$ cat config.mk
export PLATFORM = ihp-sg13g2
export DESIGN_NAME = ucie_ctl_adapter_rdi_tx
export DESIGN_NICKNAME = d
export VERILOG_FILES = /design/src/rtl/ucie_ctl_adapter_rdi_tx.sv
export SDC_FILE = /design/constraint.sdc
export NUM_CORES = 1
export LEC_CHECK = 0
export BUFFER_PORTS_ARGS = -buffer_cell sg13g2_buf_2
export CORE_ASPECT_RATIO = 0.6
export CORE_MARGIN = 22
export CORE_UTILIZATION = 45
export DETAILED_ROUTE_END_ITERATION = 12
export PLACE_DENSITY = 0.65
export SKIP_CTS_REPAIR_TIMING = 1
export SYNTH_ARGS = -nofsm -noshare
export SYNTH_HDL_FRONTEND = slang
export SYNTH_SLANG_ARGS = --single-unit
export TNS_END_PERCENT = 10
$ cat constraint.sdc
create_clock -name i_clk -period 1.18 [get_ports i_clk]
set_input_delay 0.177 -clock i_clk [delete_from_list [all_inputs] [get_ports i_clk]]
set_output_delay 0.177 -clock i_clk [all_outputs]
set_load 0.02 [all_outputs]
$ cat src/rtl/ucie_ctl_adapter_rdi_tx.sv
// Adapter RDI TX stage: DEPTH-entry FIFO from FDI to RDI; an empty-FIFO push shows on RDI next cycle, and RDI advances only on pl_trdy.
// Upstream is backpressured via o_fdi_pl_trdy; define UCIE_CTL_RDI_TX_STALL_CNT_EN to add the o_stall_cnt stall counter.
module ucie_ctl_adapter_rdi_tx #(
   parameter int NBYTES = 8,
   parameter int DEPTH  = 4
) (
   input  logic                      i_clk,
   input  logic                      i_rst_n,
   input  logic                      i_enable,
   input  logic                      i_flush,
   input  logic                      i_fdi_lp_valid,
   input  logic [NBYTES*8-1:0]       i_fdi_lp_data,
   output logic                      o_fdi_pl_trdy,
   input  logic                      i_rdi_pl_trdy,
   output logic                      o_rdi_lp_irdy,
   output logic                      o_rdi_lp_valid,
   output logic [NBYTES*8-1:0]       o_rdi_lp_data,
   output logic [$clog2(DEPTH):0]    o_fifo_level,
   output logic                      o_drop_err
`ifdef UCIE_CTL_RDI_TX_STALL_CNT_EN
   ,
   output logic [15:0]               o_stall_cnt
`endif
);

   localparam int DW = NBYTES * 8;
   localparam int AW = $clog2(DEPTH);
   localparam logic [AW:0] LVL_FULL = DEPTH[AW:0];

   typedef enum logic [1:0] {
      ST_DISABLED,
      ST_IDLE,
      ST_SENDING,
      ST_DRAIN
   } state_t;

   state_t        state;
   state_t        state_nxt;
   logic [DW-1:0] mem [DEPTH];
   logic [AW-1:0] wr_ptr;
   logic [AW-1:0] rd_ptr;
   logic [AW:0]   level;
   logic [AW:0]   level_nxt;
   logic          push;
   logic          pop;
   logic          drop_err;

   // Handshake outputs depend only on registered state and occupancy.
   always_comb begin
      o_fdi_pl_trdy  = 1'b0;
      o_rdi_lp_irdy  = 1'b0;
      o_rdi_lp_valid = 1'b0;
      case (state)
         ST_IDLE: begin
            o_rdi_lp_irdy = 1'b1;
            o_fdi_pl_trdy = (level != LVL_FULL);
         end
         ST_SENDING: begin
            o_rdi_lp_irdy  = 1'b1;
            o_fdi_pl_trdy  = (level != LVL_FULL);
            o_rdi_lp_valid = (level != '0);
         end
         ST_DRAIN: begin
            o_rdi_lp_irdy  = 1'b1;
            o_rdi_lp_valid = (level != '0);
         end
         default: begin
            o_rdi_lp_irdy = 1'b0;
         end
      endcase
   end

   // Flush wins over any handshake in the same cycle.
   always_comb begin
      push      = i_fdi_lp_valid && o_fdi_pl_trdy && !i_flush;
      pop       = o_rdi_lp_valid && i_rdi_pl_trdy && !i_flush;
      level_nxt = level;
      if (push && !pop) begin
         level_nxt = level + 1'b1;
      end else if (pop && !push) begin
         level_nxt = level - 1'b1;
      end
   end

   always_comb begin
      state_nxt = state;
      if (i_flush) begin
         state_nxt = i_enable ? ST_IDLE : ST_DISABLED;
      end else begin
         case (state)
            ST_DISABLED: begin
               if (i_enable) state_nxt = ST_IDLE;
            end
            ST_IDLE: begin
               if (!i_enable)  state_nxt = (level_nxt != '0) ? ST_DRAIN : ST_DISABLED;
               else if (push)  state_nxt = ST_SENDING;
            end
            ST_SENDING: begin
               if (!i_enable)               state_nxt = (level_nxt != '0) ? ST_DRAIN : ST_DISABLED;
               else if (level_nxt == '0)    state_nxt = ST_IDLE;
            end
            ST_DRAIN: begin
               if (i_enable)                state_nxt = (level_nxt != '0) ? ST_SENDING : ST_IDLE;
               else if (level_nxt == '0)    state_nxt = ST_DISABLED;
            end
            default: state_nxt = ST_DISABLED;
         endcase
      end
   end

   always_ff @(posedge i_clk or negedge i_rst_n) begin
      if (!i_rst_n) begin
         state    <= ST_DISABLED;
         wr_ptr   <= '0;
         rd_ptr   <= '0;
         level    <= '0;
         drop_err <= 1'b0;
      end else begin
         state <= state_nxt;
         if (i_flush) begin
            wr_ptr   <= '0;
            rd_ptr   <= '0;
            level    <= '0;
            drop_err <= 1'b0;
         end else begin
            if (push) wr_ptr <= wr_ptr + 1'b1;
            if (pop)  rd_ptr <= rd_ptr + 1'b1;
            level <= level_nxt;
            if (i_fdi_lp_valid && (state == ST_DISABLED || state == ST_DRAIN)) begin
               drop_err <= 1'b1;
            end
         end
      end
   end

   // Storage needs no reset: entries are only visible while level covers them.
   always_ff @(posedge i_clk) begin
      if (push) mem[wr_ptr] <= i_fdi_lp_data;
   end

   assign o_rdi_lp_data = o_rdi_lp_valid ? mem[rd_ptr] : '0;
   assign o_fifo_level  = level;
   assign o_drop_err    = drop_err;

`ifdef UCIE_CTL_RDI_TX_STALL_CNT_EN
   logic [15:0] stall_cnt;

   always_ff @(posedge i_clk or negedge i_rst_n) begin
      if (!i_rst_n) begin
         stall_cnt <= '0;
      end else if (i_flush) begin
         stall_cnt <= '0;
      end else if (o_rdi_lp_valid && !i_rdi_pl_trdy && stall_cnt != 16'hFFFF) begin
         stall_cnt <= stall_cnt + 16'd1;
      end
   end

   assign o_stall_cnt = stall_cnt;
`endif

endmodule

==> out/metrics.csv, run 1 <==
metric,value,unit
status,finished with violations,
violated checks,setup timing,
post-route ant nets,0,
gr ovfl total,0,
# setup viols final,319,
sequential area share after synthesis,0.569,
IO Count,141,
"area leader, netlist",dfrbpq_1,
pre-CTS setup slack,-0.135,ns
total of max-cap violations,0,
Synth top area share,0.569,
Synth Warn #,1,
via/cell ratio,5.38,
"Req. time, crit path",1.00,ns
highest routed layer,Metal4,
Inserted Diodes,0,
critical path type,reg -> out,
Hold WC Path Type,in -> reg,
CTS Buffer Depth,3,
slew margin rel.,0.931,
slew at the pin closest to its max-slew limit,0.173,ns
WL/cell,29.4,um
final HPWL from detailed placement,29200,um
Slew Limit Fails,0,
Mean Syn Cell Area,29.5,um^2
Final Cell Area,29000,um^2
crit-path max cell delay,0.18,ns
DIE WIDTH,335,um
synth cell count leaders,"dfrbpq_1, mux2_1, nor2b_1",
Fin Setup TNS,-41.55,ns
Critical Path End Type,output port,
TritonCTS sink count,266,
H-tree depth,3,
Post-synth top flop,dfrbpq_1,
Worst EP arrival,1.22,ns
Synth Instances,777,
max-fanout violation count,0,
"count leader, synth",dfrbpq_1,
Pleak,1.60,uW
Area Overhead vs Synth,26.9,%
die area,73300,um^2
Remaining DRCs,0,
top post-synthesis cells by area,"dfrbpq_1, mux2_1, mux4_1",
initial antenna violation count,0,
DR WL Metal4,179,um
"Largest delay share family, worst path",buffers and inverters,
Crit path buffers/inverters,5,
placed cell area,26200,um^2
Num CTS Buffers,43,
vias in the first global route,8180,
worst skew pair latency,0.27,ns
Vert. Die Dim,219,um
first-pass GRT wire length,58100,um
Initial Util,0.453,
CP max stage cell,dfrbpq_2,
Core Rows,46,
Tot GR Track Use,0.0682,
Vias,6953,
routability cong.,0.508,
Post-Synthesis Cell Area,22900,um^2
FMAX,717,MHz
Detailed Route Iter0 Violations,156,
CTS tree,built,
RSZ-0062 raised after global routing,true,
clock-pin slew on the worst setup and hold paths,0.02,ns
post-route Metal2 wirelength,19200,um
largest net degree at the start of global routing,9,
Clock Skews,0.00671,ns
DRT Wirelength,38000,um
Unique masters post-synth,31,
layout cell share with drive strength beyond 1,0.248,
TritonRoute pass-1 iters,4,
Final Cycle Share,1.18,
CP max FO,8,
Root Driver,buf_16,
Max VDD drop,8.82,mV
Metal3 wire len,18700,um
Layout Nets,1358,
post-layout min period,1.39,ns
endpoints failing hold,0,
Synth Register Bits,266,
Well Taps,0,
Setup crit start kind,flop,
input/output buffers,140,
core box area,50600,um^2
final worst slack,-0.215,ns
P per Cell Area,1010,nW/um^2
CP cell instances,buf_2 > nor3_2 > nand2b_2 > buf_8 > buf_1 > buf_8 > nor2b_1 > buf_2,
final hold slack,0.0718,ns
[per-stage QoR]
step                utilization  cells  power, uW
floorplan                     -   1032      19400
global placement          0.518   1232      20200
detailed placement        0.518   1232      20300
CTS                       0.562   1282      29300
global route              0.574   1293      30200
finish                    0.574   1293      29200
[cell type report]
cell class / count / area [um^2]
fill: 2451 / 21500
sequential: 266 / 13000
multi-input combinational: 445 / 8370
timing repair buffer: 269 / 3470
clock buffer: 50 / 2270
tie: 256 / 1860
inverter: 7 / 38.1
[cell usage in the layout, fill, tap and decap left out, drive strengths merged]
cell type | netlist | routed
a21o | 2 | 2
a21oi | 7 | 7
a221oi | 3 | 3
a22oi | 2 | 2
and2 | 3 | 3
buf | 58 | 319
dfrbpq | 266 | 266
inv | 7 | 7
mux2 | 258 | 258
mux4 | 64 | 64
nand2 | 4 | 4
nand2b | 5 | 5
nand3 | 4 | 4
nand3b | 2 | 2
nand4 | 2 | 2
nor2 | 10 | 10
nor2b | 67 | 67
nor3 | 1 | 1
o21ai | 3 | 3
or2 | 2 | 2
tiehi | 1 | 256
xnor2 | 2 | 2
xor2 | 4 | 4
[path summary, 6_finish.rpt]
check,startpoint,end,slack [ns],cells after the start
worst max-delay path,o_fifo_level[2]$_DFF_PN0_,o_rdi_lp_data[56],-0.21,8
max in group asynchronous,i_rst_n,o_fifo_level[0]$_DFF_PN0_,0.81,2
worst min register to register,o_drop_err$_DFFE_PN0P_,o_drop_err$_DFFE_PN0P_,0.29,2
min in group asynchronous,i_rst_n,state[1]$_DFFE_PN0P_,0.13,1
worst max register to register,o_fifo_level[0]$_DFF_PN0_,mem[3][56]$_DFFE_PP_,-0.17,8
worst min-delay path,i_flush,rd_ptr[0]$_DFFE_PN0P_,0.07,2
[flip-flops by register name, indices dropped and copies added (netlist names)]
register / flops
mem: 256
o_fifo_level: 3
o_drop_err: 1
wr_ptr: 2
rd_ptr: 2
state: 2
[report_power, final]
group | internal [uW] | switching, uW
sequential | 15800 | 878
clock | 6160 | 2820
combinational | 2670 | 943
[logic make-up (layout without fill, tap and decap cells)]
group / Yosys count / after routing / synth area share
AOI/OAI and AO/OA: 17 / 17 / 0.00792
xor gates and xnor gates: 6 / 6 / 0.00380
buffers and inverters: 65 / 326 / 0.0677
DFF: 266 / 266 / 0.569
muxes: 322 / 322 / 0.312
other: 1 / 256 / 0.000317
and+or+nand+nor: 100 / 100 / 0.0395
[per-layer routing]
metal | global-route usage | vias up
Metal5 | 0 | -
Metal4 | 0 | 0
Metal3 | 0.125 | 16
Metal2 | 0.150 | 3051
Metal1 | - | 3886
No activity file was read; power rests on OpenSTA's default activity.
==> run 2: changes to the inputs <==
CORE_UTILIZATION = 42   (was 45)
PLACE_DENSITY = 0.61   (was 0.65)
==> run 2 against run 1 <==
The run still ends with setup timing unresolved. Global-route usage shrank 0.23 points. Largest power group unchanged. Utilization shrank 2.1 points. Critical endpoint is now o_rdi_lp_data[0]. Register-to-register slack gained 0.07 ns. Non-clock buffer count shrank 3. Wire length grew 3.3%. Critical path type unchanged. First-iteration DRC count grew 39%. Sequential share of layout area shrank 0.83 points. Flip-flop and latch count is the same.
==> out/metrics.csv, run 2 (synthesized netlist as in run 1, its figures left out) <==
metric,value,unit,change
Worst EP arrival,1.14,ns,was 1.22 ns
HP Start,i_fdi_lp_data[26],,was i_flush
final HPWL from detailed placement,29500,um,was 29200 um
Final Cell Area,29600,um^2,was 29000 um^2
Hold WC Path Type,in -> reg,,unchanged
Area Overhead vs Synth,29.3,%,was 26.9%
WL/cell,30.5,um,was 29.4 um
Inserted Diodes,0,,unchanged
status,finished with violations,,unchanged
Fin Setup TNS,-20.08,ns,was -41.55 ns
critical path type,reg -> out,,unchanged
DRT Wirelength,39300,um,was 38000 um
Largest register FFs,256,,unchanged
# setup viols final,307,,was 319
first-pass GRT wire length,59400,um,was 58100 um
initial antenna violation count,0,,unchanged
max-fanout violation count,0,,unchanged
IO Count,141,,unchanged
layout cell share with drive strength beyond 1,0.262,,was 0.248
Detailed Route Iter0 Violations,217,,was 156
post-layout min period,1.32,ns,was 1.39 ns
CP max stage cell,dfrbpq_2,,unchanged
slew margin rel.,0.936,,was 0.931
crit-path max cell delay,0.20,ns,was 0.18 ns
r2r setup slk,-0.10,ns,was -0.17 ns
die area,77700,um^2,was 73300 um^2
Pleak,1.76,uW,was 1.60 uW
Root Driver,buf_16,,unchanged
Initial Util,0.428,,was 0.453
core box area,53500,um^2,was 50600 um^2
TritonRoute pass-1 iters,4,,unchanged
vias in the first global route,8233,,was 8180
Setup crit start kind,flop,,unchanged
final worst slack,-0.140,ns,was -0.215 ns
Multi-input gate area,8450,um^2,was 8370 um^2
Vert. Die Dim,225,um,was 219 um
routability cong.,0.499,,was 0.508
Placed Instances,1223,,was 1232
violated checks,setup timing,,unchanged
input/output buffers,140,,unchanged
"Largest delay share family, worst path",buffers and inverters,,unchanged
endpoints failing hold,0,,unchanged
"commonest non-fill, non-tap cell in the layout",dfrbpq_1,,unchanged
register area,13000,um^2,about the same
FMAX,758,MHz,was 717 MHz
largest net degree at the start of global routing,9,,unchanged
H-tree depth,3,,unchanged
placed cell area,26200,um^2,about the same
gr ovfl total,0,,unchanged
total of max-cap violations,0,,unchanged
Final Total Pwr,29400,uW,was 29200 uW
Layout Nets,1355,,was 1358
Final Instance Count excl. Fillers,1290,,was 1293
P per Cell Area,993,nW/um^2,was 1010 nW/um^2
Worst Setup SP,rd_ptr[0]$_DFFE_PN0P_,,was o_fifo_level[2]$_DFF_PN0_
DIE WIDTH,345,um,was 335 um
worst skew pair latency,0.26,ns,was 0.27 ns
TritonCTS sink count,266,,unchanged
CP max FO,8,,unchanged
Crit path buffers/inverters,4,,was 5
clock-pin slew on the worst setup and hold paths,0.02,ns,about the same
"Most flops, register",mem,,unchanged
slew at the pin closest to its max-slew limit,0.160,ns,was 0.173 ns
Remaining DRCs,0,,unchanged
Well Taps,0,,unchanged
Core Rows,47,,was 46
reg2reg start,state[1]$_DFFE_PN0P_,,was o_fifo_level[0]$_DFF_PN0_
CTS Buffer Depth,3,,unchanged
Clock Skews,0.00396,ns,was 0.00671 ns
pre-CTS setup slack,-0.186,ns,was -0.135 ns
Fillers,2684,,was 2451
Tot GR Track Use,0.0659,,was 0.0682
Max VDD drop,11.3,mV,was 8.82 mV
Final Cycle Share,1.12,,was 1.18
Critical Path End Type,output port,,unchanged
most used cell along the critical path,buf_16,,
CP cell instances,buf_8 > buf_16 > buf_16 > mux4_1 > nor2b_1 > buf_2,,was buf_2 > nor3_2 > nand2b_2 > buf_8 > buf_1 > buf_8 > nor2b_1 > buf_2
Slew Limit Fails,0,,unchanged
most frequent cells in the layout,"dfrbpq_1, tiehi, mux2_1",,unchanged
via/cell ratio,5.49,,was 5.38
"Req. time, crit path",1.00,ns,about the same
RSZ-0062 raised after global routing,true,,unchanged
CTS tree,built,,unchanged
post-route ant nets,0,,unchanged
Num CTS Buffers,43,,unchanged
Vias,7077,,was 6953
==> run 2: cell types whose count changed in the layout (fill, tap and decap cells not counted) <==
cell,before,now
buf_1,29,32
buf_16,56,64
buf_2,152,128
buf_4,36,28
buf_8,46,64
dfrbpq_1,263,261
dfrbpq_2,3,5
mux2_1,250,249
mux2_2,8,9
nand2_1,3,4
nand2_2,1,0
nor2b_1,52,31
nor2b_2,15,36
==> run 2: area by class of cell <==
cell class                 count  share of cell area
inverter                       7             0.00129
timing repair buffer         266               0.133
sequential                   266               0.441
clock buffer                  50              0.0766
multi-input combinational    445               0.285
tie                          256              0.0628
==> run 2: layer usage <==
layer   wire (um)  GRT usage
Metal3      19500      0.123
Metal5          0          0
Metal4         95          0
Metal2      19700      0.141
==> run 2: where the power goes <==
part	switching [uW]	internal, uW
Combinational	966	2780
Sequential	875	15800
Clock	2830	6160
==> run 2: path summary, 6_finish.rpt <==
path                                           to  depth (start not counted)
hold reg to reg            o_drop_err$_DFFE_PN0P_                          2
hold / removal               mem[3][26]$_DFFE_PP_                          2
setup / recovery                 o_rdi_lp_data[0]                          6
setup reg to reg             mem[0][35]$_DFFE_PP_                          7
min in group asynchronous  o_drop_err$_DFFE_PN0P_                          1
max in group asynchronous   wr_ptr[1]$_DFFE_PN0P_                          2
==> run 2: through the flow <==
step | hold WS [ns] | utilization
after floorplan | 0.274 | -
after global placement | 0.277 | 0.490
after detailed placement | 0.290 | 0.490
after CTS | 0.0822 | 0.532
after global routing | 0.0953 | 0.554
final | 0.131 | 0.554
==> run 2: worst reg2reg max path, stage by stage (launching register included) <==
cell	delay (ns)
dfrbpq_1	0.18
nand2b_2	0.10
a221oi_1	0.16
buf_2	0.15
nand3b_1	0.12
buf_4	0.16
buf_4	0.14
mux2_1	0.14
==> run 3: changes to the inputs <==
PLACE_DENSITY = 0.59   (was 0.61)
clock period = 1.5 ns   (was 1.18 ns; I/O delays follow)
==> run 3 against run 2 <==
The run now ends clean. Combinational power down 26%. Utilization down 2.6 points. Clock skew up 0.0038 ns. Register-to-register slack better by 0.23 ns. First-iteration DRC count down 27%. Largest cell class unchanged. Flip-flop and latch count unchanged. Via count down 2.2%.
==> out/metrics.csv, run 3 (synthesized netlist as in run 1, its figures left out) <==
metric,value,unit,change
status,completed,,was finished with violations
Pleak,1.80,uW,was 1.76 uW
critical path type,reg -> out,,unchanged
final HPWL from detailed placement,29100,um,was 29500 um
Detailed Route Iter0 Violations,159,,was 217
routability cong.,0.495,,was 0.499
final worst slack,0.0845,ns,was -0.140 ns
Final Cell Area,28200,um^2,was 29600 um^2
Clock Skews,0.00779,ns,was 0.00396 ns
slew at the pin closest to its max-slew limit,0.261,ns,was 0.160 ns
IO Count,141,,unchanged
TritonCTS sink count,266,,unchanged
"Largest delay share family, worst path",buffers and inverters,,unchanged
Area Overhead vs Synth,23.3,%,was 29.3%
"commonest non-fill, non-tap cell in the layout",dfrbpq_1,,unchanged
Setup crit start kind,flop,,unchanged
die area,77700,um^2,unchanged
CTS tree,built,,unchanged
via/cell ratio,5.47,,was 5.49
Vert. Die Dim,225,um,unchanged
end of the worst register-to-register path,mem[0][31]$_DFFE_PP_,,was mem[0][35]$_DFFE_PP_
Final Instance Count excl. Fillers,1265,,was 1290
WHS Path Cells,2,,unchanged
CTS Buffer Depth,3,,unchanged
WL/cell,30.2,um,was 30.5 um
CP max FO,8,,unchanged
crit-path max cell delay,0.27,ns,was 0.20 ns
Well Taps,0,,unchanged
Slew Limit Fails,0,,unchanged
Initial Util,0.428,,unchanged
total of max-cap violations,0,,unchanged
DRT Wirelength,38200,um,was 39300 um
P per Cell Area,812,nW/um^2,was 993 nW/um^2
r2r setup slk,0.13,ns,was -0.10 ns
"Most flops, register",mem,,unchanged
reg2reg start,state[1]$_DFFE_PN0P_,,unchanged
FMAX,706,MHz,
largest net degree at the start of global routing,9,,unchanged
pre-CTS setup slack,0.0545,ns,was -0.186 ns
H-tree depth,3,,unchanged
Hold WC Path Type,in -> reg,,unchanged
DIE WIDTH,345,um,unchanged
clock-pin slew on the worst setup and hold paths,0.02,ns,about the same
endpoints failing hold,0,,unchanged
# setup viols final,0,,was 307
most used cell along the critical path,buf_16,,unchanged
hold endpoint,wr_ptr[1]$_DFFE_PN0P_,,was mem[3][26]$_DFFE_PP_
post-layout min period,1.42,ns,
max-fanout violation count,0,,unchanged
input/output buffers,140,,unchanged
first-pass GRT wire length,58600,um,was 59400 um
Inserted Diodes,0,,unchanged
post-route ant nets,0,,unchanged
RSZ-0062 raised after global routing,true,,unchanged
Max VDD drop,7.51,mV,was 11.3 mV
"Req. time, crit path",1.27,ns,was 1.00 ns
CP max stage cell,mux4_1,,was dfrbpq_2
Num CTS Buffers,43,,unchanged
initial antenna violation count,0,,unchanged
TritonRoute pass-1 iters,4,,unchanged
Tot GR Track Use,0.0651,,was 0.0659
core box area,53500,um^2,unchanged
Remaining DRCs,0,,unchanged
Core Rows,47,,unchanged
gr ovfl total,0,,unchanged
worst r2r path cells,8,,was 7
Largest register FFs,256,,unchanged
slew margin rel.,0.896,,was 0.936
final design utilization,0.528,,was 0.554
Vias,6923,,was 7077
Placed Instances,1212,,was 1223
vias in the first global route,8065,,was 8233
Final Cycle Share,0.944,,
Root Driver,buf_16,,unchanged
CP cell instances,buf_16 > buf_16 > mux4_1 > nor2b_1 > buf_2,,was buf_8 > buf_16 > buf_16 > mux4_1 > nor2b_1 > buf_2
Layout Nets,1330,,was 1355
Worst EP arrival,1.19,ns,was 1.14 ns
most frequent cells in the layout,"dfrbpq_1, tiehi, mux2_1",,unchanged
HP Start,i_flush,,was i_fdi_lp_data[26]
layout cell share with drive strength beyond 1,0.222,,was 0.262
placed cell area,25600,um^2,was 26200 um^2
worst skew pair latency,0.27,ns,was 0.26 ns
Crit path buffers/inverters,3,,was 4
Critical Path End Type,output port,,unchanged
[run 3: final cells by class]
class	instances	area, um^2
fillers	2765	25200
tie cells	256	1860
multi-input cells	445	8340
inverters	7	38.1
clock buffers	50	2270
repair buffers	241	2680
flip-flops and latches	266	13000
[run 3: worst max path at each step]
stage / from / to / slack (ns) / depth (start not counted)
after floorplan: o_fifo_level[2]$_DFF_PN0_ / mem[0][0]$_DFFE_PP_ / 0.19 / 8
after global placement: state[1]$_DFFE_PN0P_ / mem[2][27]$_DFFE_PP_ / 0.07 / 7
final: rd_ptr[0]$_DFFE_PN0P_ / o_rdi_lp_data[30] / 0.08 / 5
after CTS: o_fifo_level[2]$_DFF_PN0_ / o_rdi_lp_data[26] / -0.18 / 8
after global routing: o_fifo_level[2]$_DFF_PN0_ / o_rdi_lp_data[26] / -0.02 / 8
after detailed placement: state[1]$_DFFE_PN0P_ / mem[3][46]$_DFFE_PP_ / 0.05 / 7
[run 3: power by group]
group	switching, uW	internal (uW)
combinational	744	2010
clock	2230	4840
sequential	669	12400
[run 3: per-layer routing]
metal   wire length (um)  up-vias  GRT usage
Metal4                 1        0          0
Metal2             19500     3086      0.144
Metal5                 0        -          0
Metal1                 -     3835          -
Metal3             18700        2      0.119
[run 3: per-stage QoR]
| stage | hold WS, ns | TNS, ns | total power [uW] |
|---|---|---|---|
| floorplan | 0.299 | 0 | 15200 |
| CTS | 0.0803 | -5.84 | 23000 |
| global placement | 0.275 | 0 | 15900 |
| global route | 0.0858 | -0.200 | 23700 |
| finish | 0.125 | 0 | 22900 |
| detailed placement | 0.281 | 0 | 15900 |
